[config.mk]
export PLATFORM = asap7
export DESIGN_NAME = matrix_c_reader
export DESIGN_NICKNAME = d
export VERILOG_FILES = /design/src/rtl/matrix_c_reader.sv
export SDC_FILE = /design/constraint.sdc
export NUM_CORES = 1
export LEC_CHECK = 0
export BUFFER_PORTS_ARGS = -buffer_cell BUFx2_ASAP7_75t_R
export CAP_MARGIN = 10
export CORE_ASPECT_RATIO = 1.5
export CORE_MARGIN = 2.5
export CORE_UTILIZATION = 40
export CORNER = TC
export CTS_CLUSTER_DIAMETER = 20
export DETAILED_ROUTE_END_ITERATION = 10
export PLACE_DENSITY = 0.72
export SLEW_MARGIN = 5
export SYNTH_ARGS = -nofsm -noshare
export SYNTH_HDL_FRONTEND = slang
export SYNTH_SLANG_ARGS = --single-unit
[constraint.sdc]
# times in ps, capacitances in fF
create_clock -name clk -period 625 [get_ports clk]
set_input_delay 93.75 -clock clk [delete_from_list [all_inputs] [get_ports clk]]
set_output_delay 93.75 -clock clk [all_outputs]
set_load 5 [all_outputs]
[src/rtl/matrix_c_reader.sv]
// Streams the 8x8 result matrix C out of the column-major result RAM in row-major order.
// Optional running checksum output is enabled with `define MATRIX_C_CHECKSUM_EN.
module matrix_c_reader #(
    parameter int DATA_W = 19,
    parameter int DIM    = 8,
    parameter int ADDR_W = 6
) (
    input  logic                       clk,
    input  logic                       reset_n,
    input  logic                       start,
    output logic [ADDR_W-1:0]          mem_addr,
    output logic                       mem_re,
    input  logic [DATA_W-1:0]          mem_data,
    output logic [DATA_W-1:0]          out_data,
    output logic [$clog2(DIM)-1:0]     out_row,
    output logic [$clog2(DIM)-1:0]     out_col,
    output logic                       out_last,
    output logic                       out_valid,
    input  logic                       out_ready,
    output logic                       busy,
    output logic                       done
`ifdef MATRIX_C_CHECKSUM_EN
    , output logic signed [24:0]       checksum
`endif
);

    localparam int LW = $clog2(DIM);
    localparam logic [ADDR_W:0] CNT_ONE = (ADDR_W+1)'(1);

    typedef enum logic [1:0] {
        S_IDLE   = 2'd0,
        S_PRIME  = 2'd1,
        S_STREAM = 2'd2,
        S_DONE   = 2'd3
    } state_t;

    state_t              r_state;
    logic                r_busy;
    logic                r_done;
    logic [ADDR_W:0]     r_issue_cnt;
    logic                r_inflight;
    logic [LW-1:0]       r_if_row;
    logic [LW-1:0]       r_if_col;
    logic                r_if_last;

    logic [DATA_W-1:0]   r_fd [2];
    logic [LW-1:0]       r_fr [2];
    logic [LW-1:0]       r_fc [2];
    logic                r_fl [2];
    logic                r_wr_ptr;
    logic                r_rd_ptr;
    logic [1:0]          r_count;

    logic                w_pop;
    logic                w_push;
    logic                w_push_ok;
    logic                w_active;
    logic [1:0]          w_occ_after_pop;
    logic [LW-1:0]       w_issue_row;
    logic [LW-1:0]       w_issue_col;
    logic                w_issue_last;

    assign w_pop           = out_valid && out_ready;
    assign w_push          = r_inflight;
    assign w_push_ok       = w_push && ((r_count != 2'd2) || w_pop);
    assign w_active        = (r_state == S_PRIME) || (r_state == S_STREAM);
    assign w_occ_after_pop = r_count - {1'b0, w_pop};

    // Row-major index i = {row, col}; the RAM holds column-major, so address = {col, row}.
    assign w_issue_row  = r_issue_cnt[ADDR_W-1:LW];
    assign w_issue_col  = r_issue_cnt[LW-1:0];
    assign w_issue_last = (r_issue_cnt[ADDR_W-1:0] == '1);
    assign mem_addr     = {w_issue_col, w_issue_row};

    // A read may only go out when the FIFO can still hold it after everything already committed.
    assign mem_re = w_active && !r_issue_cnt[ADDR_W]
                    && ((w_occ_after_pop + {1'b0, r_inflight}) <= 2'd1);

    assign out_valid = (r_count != 2'd0);
    assign out_data  = r_fd[r_rd_ptr];
    assign out_row   = r_fr[r_rd_ptr];
    assign out_col   = r_fc[r_rd_ptr];
    assign out_last  = r_fl[r_rd_ptr];
    assign busy      = r_busy;
    assign done      = r_done;

`ifdef MATRIX_C_CHECKSUM_EN
    logic signed [24:0] r_checksum;
    logic signed [24:0] w_data_ext;
    assign w_data_ext = {{(25-DATA_W){out_data[DATA_W-1]}}, out_data};
    assign checksum   = r_checksum;
`endif

    always_ff @(posedge clk) begin
        if (!reset_n) begin
            r_state     <= S_IDLE;
            r_busy      <= 1'b0;
            r_done      <= 1'b0;
            r_issue_cnt <= '0;
            r_inflight  <= 1'b0;
            r_if_row    <= '0;
            r_if_col    <= '0;
            r_if_last   <= 1'b0;
            r_wr_ptr    <= 1'b0;
            r_rd_ptr    <= 1'b0;
            r_count     <= 2'd0;
            for (int k = 0; k < 2; k++) begin
                r_fd[k] <= '0;
                r_fr[k] <= '0;
                r_fc[k] <= '0;
                r_fl[k] <= 1'b0;
            end
`ifdef MATRIX_C_CHECKSUM_EN
            r_checksum <= '0;
`endif
        end else begin
            if (w_pop) begin
                r_rd_ptr <= ~r_rd_ptr;
            end
            if (w_push_ok) begin
                r_fd[r_wr_ptr] <= mem_data;
                r_fr[r_wr_ptr] <= r_if_row;
                r_fc[r_wr_ptr] <= r_if_col;
                r_fl[r_wr_ptr] <= r_if_last;
                r_wr_ptr       <= ~r_wr_ptr;
            end
            r_count <= r_count + {1'b0, w_push_ok} - {1'b0, w_pop};

            // Tags ride alongside the read so they land in the FIFO with its data.
            r_inflight <= mem_re;
            if (mem_re) begin
                r_if_row    <= w_issue_row;
                r_if_col    <= w_issue_col;
                r_if_last   <= w_issue_last;
                r_issue_cnt <= r_issue_cnt + CNT_ONE;
            end
`ifdef MATRIX_C_CHECKSUM_EN
            if (w_pop) begin
                r_checksum <= r_checksum + w_data_ext;
            end
`endif

            case (r_state)
                S_IDLE: begin
                    r_done <= 1'b0;
                    if (start) begin
                        r_state     <= S_PRIME;
                        r_busy      <= 1'b1;
                        r_issue_cnt <= '0;
`ifdef MATRIX_C_CHECKSUM_EN
                        r_checksum  <= '0;
`endif
                    end
                end
                S_PRIME: begin
                    r_state <= S_STREAM;
                end
                S_STREAM: begin
                    if (w_pop && out_last) begin
                        r_state <= S_DONE;
                        r_busy  <= 1'b0;
                        r_done  <= 1'b1;
                    end
                end
                S_DONE: begin
                    r_state <= S_IDLE;
                    r_done  <= 1'b0;
                end
                default: begin
                    r_state <= S_IDLE;
                    r_busy  <= 1'b0;
                    r_done  <= 1'b0;
                end
            endcase
        end
    end

    a_fifo_no_overflow: assert property (@(posedge clk) disable iff (!reset_n)
        !(w_push && !w_pop && (r_count == 2'd2)));

endmodule

==> metrics, run 1 <==
dominant register cell in the synthesized netlist DFFHQNx1; reported net switching power 91.3 µW; startpoint of the tightest hold check path mem_data[14]; register-to-register path setup slack 295 ps; proportion of synthesized flip-flops having asynchronous set or reset 0%; post-cts sizing count 0; Layout Area Growth over Synthesis 13.2%; critical setup path kind flip-flop to output port; Hold Path End r_fd[1][14]; number of stages on the worst hold path 2; sequential cell fraction of total power between 50% and 60%; DRC violations left 0; total nets after synthesis slightly above 400; delay of the slowest critical-path stage just over 80 ps; RSZ-0062 raised after global routing false; worst min-delay path class input port to flip-flop; synth top area cells DFFHQNx1 (44%), OA211x2 (7.9%), OA21x2 (7.2%); count of different cell masters after synthesis 28; Crit Path Max Fanout 15; Reg-to-Reg End r_fc[1][1]; detail-routed via count per cell just over 6; TritonCTS clock tree built; Routed wire per std cell approximately 1.8 µm; chain of cells forming the critical path NOR2x1, AO221x2, NAND2x1, INVx4, BUFx2; chip height around 19 µm; Synthesis Warnings 1; data arrival at the endpoint of the critical path about 330 ps; H-tree lvl count 3; syn avg cell area about 0.13 µm²; most used standard cell by instance count after synthesis DFFHQNx1; pin count of the biggest net entering global routing 53; launching element type of the critical path flip-flop; final worst path period share 67.5%; length of routed M3 wiring about 460 µm; first-pass GRT wire length ~1500 µm; setup skew after layout between 4 and 5 ps; power density of the placed cells 5690 nW/µm²; standard-cell row count just under 50; cell types with the highest counts after synthesis DFFHQNx1 (76), INVx1 (68), AO21x1 (36); Die Area roughly 260 µm²; routed length on M4 77 µm; slew of the pin with the lowest slew margin 229 ps; count of vias placed by the detailed router between 3000 and 4000; count of non-filler cells in the finished layout roughly 530; Reg2Reg Launch Point r_count[1]; cell type of the slowest stage on the worst timing path DFFHQNx1; cell type contributing the most total cell area after synthesis DFFHQNx1; peak supply drop roughly 1.9 mV; final antenna diode count 0; proportion of layout cells with a drive suffix above 1 around 38%; sw frac 28.4%; number of placed instances with taps included 509; final-report setup violation count 0; power share of the clock group between 30% and 40%; clock-pin transition on the worst setup and hold timing paths approximately 26 ps; FF-to-FF path depth 4; required time of the critical path about 530 ps; netlist area before placement 49.9 µm²; CTS Sinks between 70 and 80; Hold-fix buffers, CTS 0; number of nets in the layout 445; number of primary I/O pins 59; die boundary width 14.1 µm; starting density of the core 41.6%; post-synth top area share approximately 44%; Leak Pwr approximately 0.052 µW; count of final max-slew check failures 0; share of power burned in combinational logic around 17%; proportion of synthesized chip area in sequential cells between 40 and 50%; Root Buffer BUFx4; worst max-slew margin expressed relative to the limit 28.5%; wire length after detailed routing 958 µm; endpoint type of the worst setup path output port; instance count of the mapped netlist ~380; Period minus WS final 422 ps; violation count after the first detailed-routing iteration 130; register bit count reported by yosys between 70 and 80; input/output buffers 58; CTS max path bufs 2; total negative slack 0 ps; sum of net half-perimeters after detailed placement 714 µm; TritonCTS Buffers 9; outcome finished, final reports clean; number of antenna-violating nets in the routed design 0; GPL Wtd Cong 0.520; cell family with the largest share of critical-path delay flip-flops; insertion delay of the later-clocked pin in the worst-skew pair 64 ps; number of endpoints with negative hold slack in the final report 0; post-CTS setup buffer count 0; internal power contribution 231 µW; 1st-pass router iterations 4; max-cap viol count 0; number of global-route vias before repair slightly above 3000; total core area about 120 µm²; buffers plus inverters on the worst setup path 2; global-route congestion overflow total 0; highest attainable clock frequency between 2000 and 2500 MHz; global-route usage over all layers under 10%; wire length on M2 362 µm
-- per-stage QoR --
stage	util [%]	total power, µW	hold slack, ps	cell area (µm²)	worst slack, ps
2_1_floorplan	-	213	50.9	49.9	320
3_3_place_gp	45.5	223	52.0	54.6	246
3_5_place_dp	45.5	224	52.4	54.6	241
4_1_cts	47.1	324	47.7	56.5	203
5_1_grt	47.1	332	44.7	56.5	191
6_report	47.1	322	49.6	56.5	203
-- cell usage in the layout, fill, tap and decap left out, types with 2 or more instances in the layout --
master	n
NAND2x1	32
AO22x1	19
AO31x2	2
AO21x1	36
AND2x2	9
OA211x2	34
INVx3	3
OAI21x1	2
DFFHQNx1	75
OAI22x1	7
NOR3x1	3
OR3x1	5
BUFx2	59
AND3x1	8
BUFx4	9
INVx1	68
NOR2x1	2
XNOR2x2	3
AND4x1	3
AOI221x1	2
OA21x2	35
-- power groups by stage --
stage	combinational [µW]	clock, µW	sequential (µW)
final	54.9	105	162
after global routing	58.0	111	162
after detailed placement	55.6	0	168
after floorplan	48.8	0	164
after global placement	55.3	0	168
after CTS	55.7	107	162
-- flip-flops by register name, indices dropped and copies added, names as in the netlist, 2 cells and up, named ones only --
signal	cells
r_fl	2
r_count	2
r_issue_cnt	7
r_fc	6
r_if_row	3
r_fr	6
r_fd	38
r_state	2
r_if_col	3
-- worst register-to-register path: stages (launching register included) --
cell and delay (ps):
DFFHQNx1 72, INVx1 25, AO31x2 67, NOR3x1 112
AO21x1 49
-- metal layers --
| layer | GRT usage [%] | part of all wire, % | vias up |
|---|---|---|---|
| M1 | - | - | 1368 |
| M2 | 8.97 | 38 | 1706 |
| M3 | 8.57 | 48 | 140 |
| M4 | 1.56 | 8.0 | 45 |
| M5 | 2.60 | 6.2 | 2 |
| M6 | 0 | 0 | 0 |
| M7 | 0 | 0 | - |
-- how the worst max path moves through the flow --
stage | start | to | slack, ps | cells past startpoint
after floorplan | out_ready | mem_re | 320 | 4
after global placement | out_ready | mem_re | 246 | 6
after detailed placement | out_ready | mem_re | 241 | 6
after CTS | r_count[0] | mem_re | 203 | 5
after global routing | r_count[0] | mem_re | 191 | 5
final | r_count[0] | mem_re | 203 | 5
-- cell families after synthesis --
group	Yosys count	share of synthesized area [%]
compound gates	139	31.2
xor+xnor	4	1.28
flops	76	44.4
simple gates	65	12.1
buf+inv	100	11.1
-- final cells by class --
| cell class | instances | area (µm²) |
|---|---|---|
| clock buffer | 12 | 1.63 |
| clock inverter | 4 | 0.335 |
| fill | 609 | 63.5 |
| inverter | 69 | 3.06 |
| multi-input combinational | 208 | 22.2 |
| sequential | 76 | 22.2 |
| tap | 98 | 2.86 |
| timing repair buffer | 58 | 4.23 |
(Power assumes the default switching activity.)
==> run 2: changes to the inputs <==
--- a/config.mk
+++ b/config.mk
@@ -5,6 +5,7 @@
 export SDC_FILE = /design/constraint.sdc
 export NUM_CORES = 1
 export LEC_CHECK = 0
+export ABC_AREA = 1
 export BUFFER_PORTS_ARGS = -buffer_cell BUFx2_ASAP7_75t_R
 export CAP_MARGIN = 10
 export CORE_ASPECT_RATIO = 1.5
@@ -13,7 +14,7 @@
 export CORNER = TC
 export CTS_CLUSTER_DIAMETER = 20
 export DETAILED_ROUTE_END_ITERATION = 10
-export PLACE_DENSITY = 0.72
+export PLACE_DENSITY = 0.74
 export SLEW_MARGIN = 5
 export SYNTH_ARGS = -nofsm -noshare
 export SYNTH_HDL_FRONTEND = slang
==> constraint.sdc (replaced) <==
# times in ps, capacitances in fF
create_clock -name clk -period 340 [get_ports clk]
set_input_delay 51 -clock clk [delete_from_list [all_inputs] [get_ports clk]]
set_output_delay 51 -clock clk [all_outputs]
set_load 5 [all_outputs]
==> metrics, run 2 <==
post-CTS setup buffer count 0; critical setup path kind flip-flop to output port; clock-pin transition on the worst setup and hold timing paths around 25 ps; DRC violations left 0; power density of the placed cells ~10000 nW/µm²; pre-CTS setup slack 26.0 ps; delay of the slowest critical-path stage ~80 ps; highest attainable clock frequency slightly above 3000 MHz; dominant register cell in the synthesized netlist DFFHQNx1; proportion of layout cells with a drive suffix above 1 roughly 27%; final worst path period share between 90% and 100%; total core area 119 µm²; fraction of M3 tracks used by global routing 8.42%; instance count of the mapped netlist just under 400; launching element type of the critical path flip-flop; Layout Area Growth over Synthesis 15.3%; first-pass GRT wire length 1440 µm; chain of cells forming the critical path NOR3x1, XOR2x2, AOI21x1, BUFx3; pin count of the biggest net entering global routing 53; PnR worst setup slack about 14 ps; buffers plus inverters on the worst setup path 1; CTS Sinks 76; cell types with the highest counts after synthesis NOR2x1 (95), DFFHQNx1 (76), AO21x1 (65); leading cell types in the layout, fill and taps excluded NOR2x1 (95), DFFHQNx1 (74), AO21x1 (65); register-to-register path setup slack approximately 16 ps; max-cap viol count 0; proportion of synthesized flip-flops having asynchronous set or reset 0%; M4 layer usage reported by global route slightly below 2%; Reg-to-Reg End r_fd[1][1]; Die Area 262 µm²; peak supply drop approximately 2.7 mV; TritonCTS clock tree built; sum of net half-perimeters after detailed placement 680 µm; cell type of the slowest stage on the worst timing path DFFHQNx2; Leak Pwr 0.0521 µW; synth top area cells DFFHQNx1 (45%), NOR2x1 (17%), AO21x1 (12%); number of stages on the worst hold path 2; Synthesis Warnings 1; 1st-pass router iterations 4; CP startpoint r_count[0]; insertion delay of the later-clocked pin in the worst-skew pair roughly 64 ps; global-route usage over all layers 4.32%; max FFs per register 38; Power, Total 587 µW; CTS max path bufs 2; RSZ-0062 raised after global routing false; die boundary width 14.1 µm; Sequential cell area roughly 22 µm²; proportion of synthesized chip area in sequential cells 44.9%; final antenna diode count 0; required time of the critical path around 290 ps; outcome finished, final reports clean; Root Buffer BUFx4; busiest grt layer M3; count of vias placed by the detailed router 3017; FF-to-FF path depth 7; most used standard cell by instance count after synthesis NOR2x1; number of cells on the critical path 4; total negative slack 0 ps; cell family with the largest share of critical-path delay flip-flops; register bank with the most flops r_fd; Reg2Reg Launch Point r_count[1]; H-tree lvl count 3; TritonCTS Buffers 9; total nets after synthesis between 400 and 500; standard-cell row count between 40 and 50; global-route congestion overflow total 0; Period minus WS final approximately 330 ps; setup skew after layout approximately 4.3 ps; slew of the pin with the lowest slew margin 160 ps; count of final max-slew check failures 0; number of antenna-violating nets in the routed design 0; syn avg cell area about 0.13 µm²; number of global-route vias before repair ~3000; endpoint type of the worst setup path output port; final-report setup violation count 0; violation count after the first detailed-routing iteration ~80; netlist area before placement 49.4 µm²; number of nets in the layout 460; chip height 18.6 µm; worst min-delay path class input port to flip-flop; post-synth top area share between 40% and 50%; count of different cell masters after synthesis 24; data arrival at the endpoint of the critical path between 200 and 300 ps; number of primary I/O pins between 50 and 60; Crit Path Max Fanout 6; global routing M2 resource utilization ~8.4%; area of the multi-input gates approximately 23 µm²; number of endpoints with negative hold slack in the final report 0; input/output buffers 58; layout filler cell count around 630; biggest registers after layout r_fd: 38 flops, r_issue_cnt: 7 flops; detail-routed via count per cell 5.59; cell type contributing the most total cell area after synthesis DFFHQNx1; starting density of the core between 40% and 50%; register bit count reported by yosys 76; worst max-slew margin expressed relative to the limit between 40% and 50%; capturing element of the worst setup path mem_re; wire length after detailed routing 903 µm; most common cell after layout, fill and taps aside NOR2x1; GPL Wtd Cong between 0.5 and 0.6; Routed wire per std cell 1.67 µm
run 2: per-stage QoR:
stage / util, % / instances / cell area [µm²] / hold slack [ps]
6_report: 47.8 / 540 / 57.0 / 6.62
5_1_grt: 47.8 / 540 / 57.0 / 2.38
4_1_cts: 47.8 / 540 / 57.0 / 4.84
3_5_place_dp: 45.8 / 524 / 54.7 / 52.7
3_3_place_gp: 45.8 / 524 / 54.7 / 52.4
2_1_floorplan: - / 387 / 49.4 / 50.5
run 2: logic make-up after synthesis:
group,count (synthesis),share of synthesized area (%)
and+or+nand+nor,120,21.7
AOI/OAI and AO/OA,109,22.2
buffers and inverters,77,9.53
DFF,76,44.9
xor gates and xnor gates,5,1.62
run 2: how the worst min path moves through the flow:
stage                  from     endpoint  slack, ps
2_1_floorplan    r_fr[1][0]   r_fr[1][0]         50
3_3_place_gp    r_if_row[2]   r_fr[1][2]         52
3_5_place_dp    r_if_row[0]   r_fr[1][0]         53
4_1_cts        mem_data[13]  r_fd[0][13]          5
5_1_grt        mem_data[13]  r_fd[0][13]          2
6_report        mem_data[7]   r_fd[1][7]          7
run 2: what timing repair did:
action | CTS | global route
hold buffers | 0 | 0
gates resized for setup | 1 | 1
endpoints found under the setup margin | 1 | 1
gates cloned | 0 | 0
run 2: final cells by class:
type	instances	area share (%)
multi-input combinational	234	39.5
sequential	76	38.9
timing repair buffer	63	8.31
tap	98	5.01
inverter	53	4.20
clock buffer	13	3.56
clock inverter	3	0.435
run 2: power breakdown:
group          switching (µW)  internal [µW]
sequential               8.87            281
clock                    96.6            121
combinational            51.7           28.7
total                     157            430
run 2: per-layer routing:
layer | vias to the layer above | routed length [µm]
M1 | 1317 | -
M2 | 1554 | 334
M3 | 102 | 434
M4 | 44 | 73
M5 | 0 | 60
M6 | 0 | 0
M7 | - | 0
==> run 3: changes to the inputs <==
--- a/config.mk
+++ b/config.mk
@@ -8,7 +8,6 @@
 export ABC_AREA = 1
 export BUFFER_PORTS_ARGS = -buffer_cell BUFx2_ASAP7_75t_R
 export CAP_MARGIN = 10
-export CORE_ASPECT_RATIO = 1.5
 export CORE_MARGIN = 2.5
 export CORE_UTILIZATION = 40
 export CORNER = TC
==> metrics, run 3 (synthesis results as in run 2) <==
outcome finished, final reports clean; count of vias placed by the detailed router approximately 3100; number of antenna-violating nets in the routed design 0; number of nets in the layout 468; GPL Wtd Cong approximately 0.52; CP startpoint r_state[0]; biggest registers after layout r_fd: 38 flops, r_issue_cnt: 7 flops; count of non-filler cells in the finished layout 530; number of placed instances with taps included 507; Period minus WS final around 320 ps; CTS max path bufs 2; Layout Area Growth over Synthesis 15.2%; violation count after the first detailed-routing iteration 61; Worst Hold Slack 7.81 ps; input/output buffers 58; total core area between 100 and 150 µm²; Leak Pwr around 0.053 µW; global-route congestion overflow total 0; Crit Path Max Fanout 5; required time of the critical path a little under 300 ps; max FFs per register 38; CTS Sinks 76; clock-pin transition on the worst setup and hold timing paths 24 ps; number of global-route vias before repair around 3000; critical setup path kind flip-flop to output port; number of endpoints with negative hold slack in the final report 0; number of primary I/O pins a little under 60; final antenna diode count 0; slew of the pin with the lowest slew margin roughly 160 ps; setup skew after layout roughly 4.1 ps; Root Buffer BUFx4; Reg2Reg Launch Point r_count[1]; detail-routed via count per cell roughly 5.9; final worst path period share between 90% and 100%; sum of net half-perimeters after detailed placement about 660 µm; data arrival at the endpoint of the critical path between 200 and 300 ps; first-pass GRT wire length 1460 µm; pin count of the biggest net entering global routing 28; global-route usage over all layers under 10%; power density of the placed cells slightly below 10000 nW/µm²; wire length after detailed routing approximately 900 µm; standard-cell row count 40; count of final max-slew check failures 0; Power, Total around 570 µW; Routed wire per std cell roughly 1.7 µm; die boundary width 16.1 µm; endpoint type of the worst setup path output port; worst min-delay path class input port to flip-flop; total negative slack 0 ps; RSZ-0062 raised after global routing false; chip height around 16 µm; layout filler cell count a little over 600; TritonCTS Buffers 9; most common cell after layout, fill and taps aside NOR2x1; starting density of the core 41.3%; DRC violations left 0; register-to-register path setup slack a little over 20 ps; final-report setup violation count 0; Hold-fix buffers, CTS 0; peak supply drop about 4.4 mV; leading cell types in the layout, fill and taps excluded NOR2x1 (95), DFFHQNx1 (74), AO21x1 (65); utilization after layout around 48%; startpoint of the tightest hold check path mem_data[16]; Die Area between 200 and 300 µm²; launching element type of the critical path flip-flop; H-tree lvl count 3; insertion delay of the later-clocked pin in the worst-skew pair around 63 ps; highest attainable clock frequency 3130 MHz; max-cap viol count 0; proportion of layout cells with a drive suffix above 1 between 20% and 30%; register bank with the most flops r_fd; worst max-slew margin expressed relative to the limit about half; TritonCTS clock tree built; 1st-pass router iterations 2
run 3: worst paths after layout:
| check | to | cells after the start |
|---|---|---|
| setup reg to reg | r_fd[1][3] | 7 |
| hold / removal | r_fd[0][16] | 2 |
| setup / recovery | mem_re | 5 |
| hold reg to reg | r_fc[1][1] | 1 |
run 3: power breakdown:
part           total [µW]  internal (µW)  switching, µW  leakage, µW
sequential            290            281           9.41       0.0168
clock                 193            102           90.3      0.00252
combinational        83.2           31.3           51.9       0.0337
total                 566            414            152       0.0531
run 3: cell type report:
class / count / area, µm² / area share [%]
clock inverters: 2 / 0.146 / 0.256
multi-input cells: 234 / 22.5 / 39.6
inverters: 53 / 2.39 / 4.20
flip-flops and latches: 76 / 22.2 / 39.0
repair buffers: 71 / 5.48 / 9.63
clock buffers: 14 / 1.82 / 3.20
well taps: 80 / 2.33 / 4.10
run 3: critical path, cell delays in order (launching register included):
cell and delay, ps:
DFFHQNx1 63, XOR2x2 41, AND2x2 26, INVx1 12
AOI21x1 25, BUFx2 36
run 3: metrics by stage:
| stage | worst slack, ps | cell area (µm²) |
|---|---|---|
| 2_1_floorplan | 69.0 | 49.4 |
| 3_3_place_gp | 33.2 | 54.3 |
| 3_5_place_dp | 28.3 | 54.3 |
| 4_1_cts | 2.21 | 56.3 |
| 5_1_grt | 9.59 | 56.9 |
| 6_report | 20.5 | 56.9 |
run 3: layer usage:
metal	up-vias	track usage (%)	routed length [µm]
M7	-	0	0
M6	0	0	0
M5	0	1.59	41
M4	35	2.92	101
M3	138	7.41	387
M2	1596	9.25	371
M1	1333	-	-
run 3: repair_timing:
item / in CTS / in global routing
endpoints found under the setup margin: 1 / 5
resized for setup: 1 / 0
setup buffers: 0 / 7
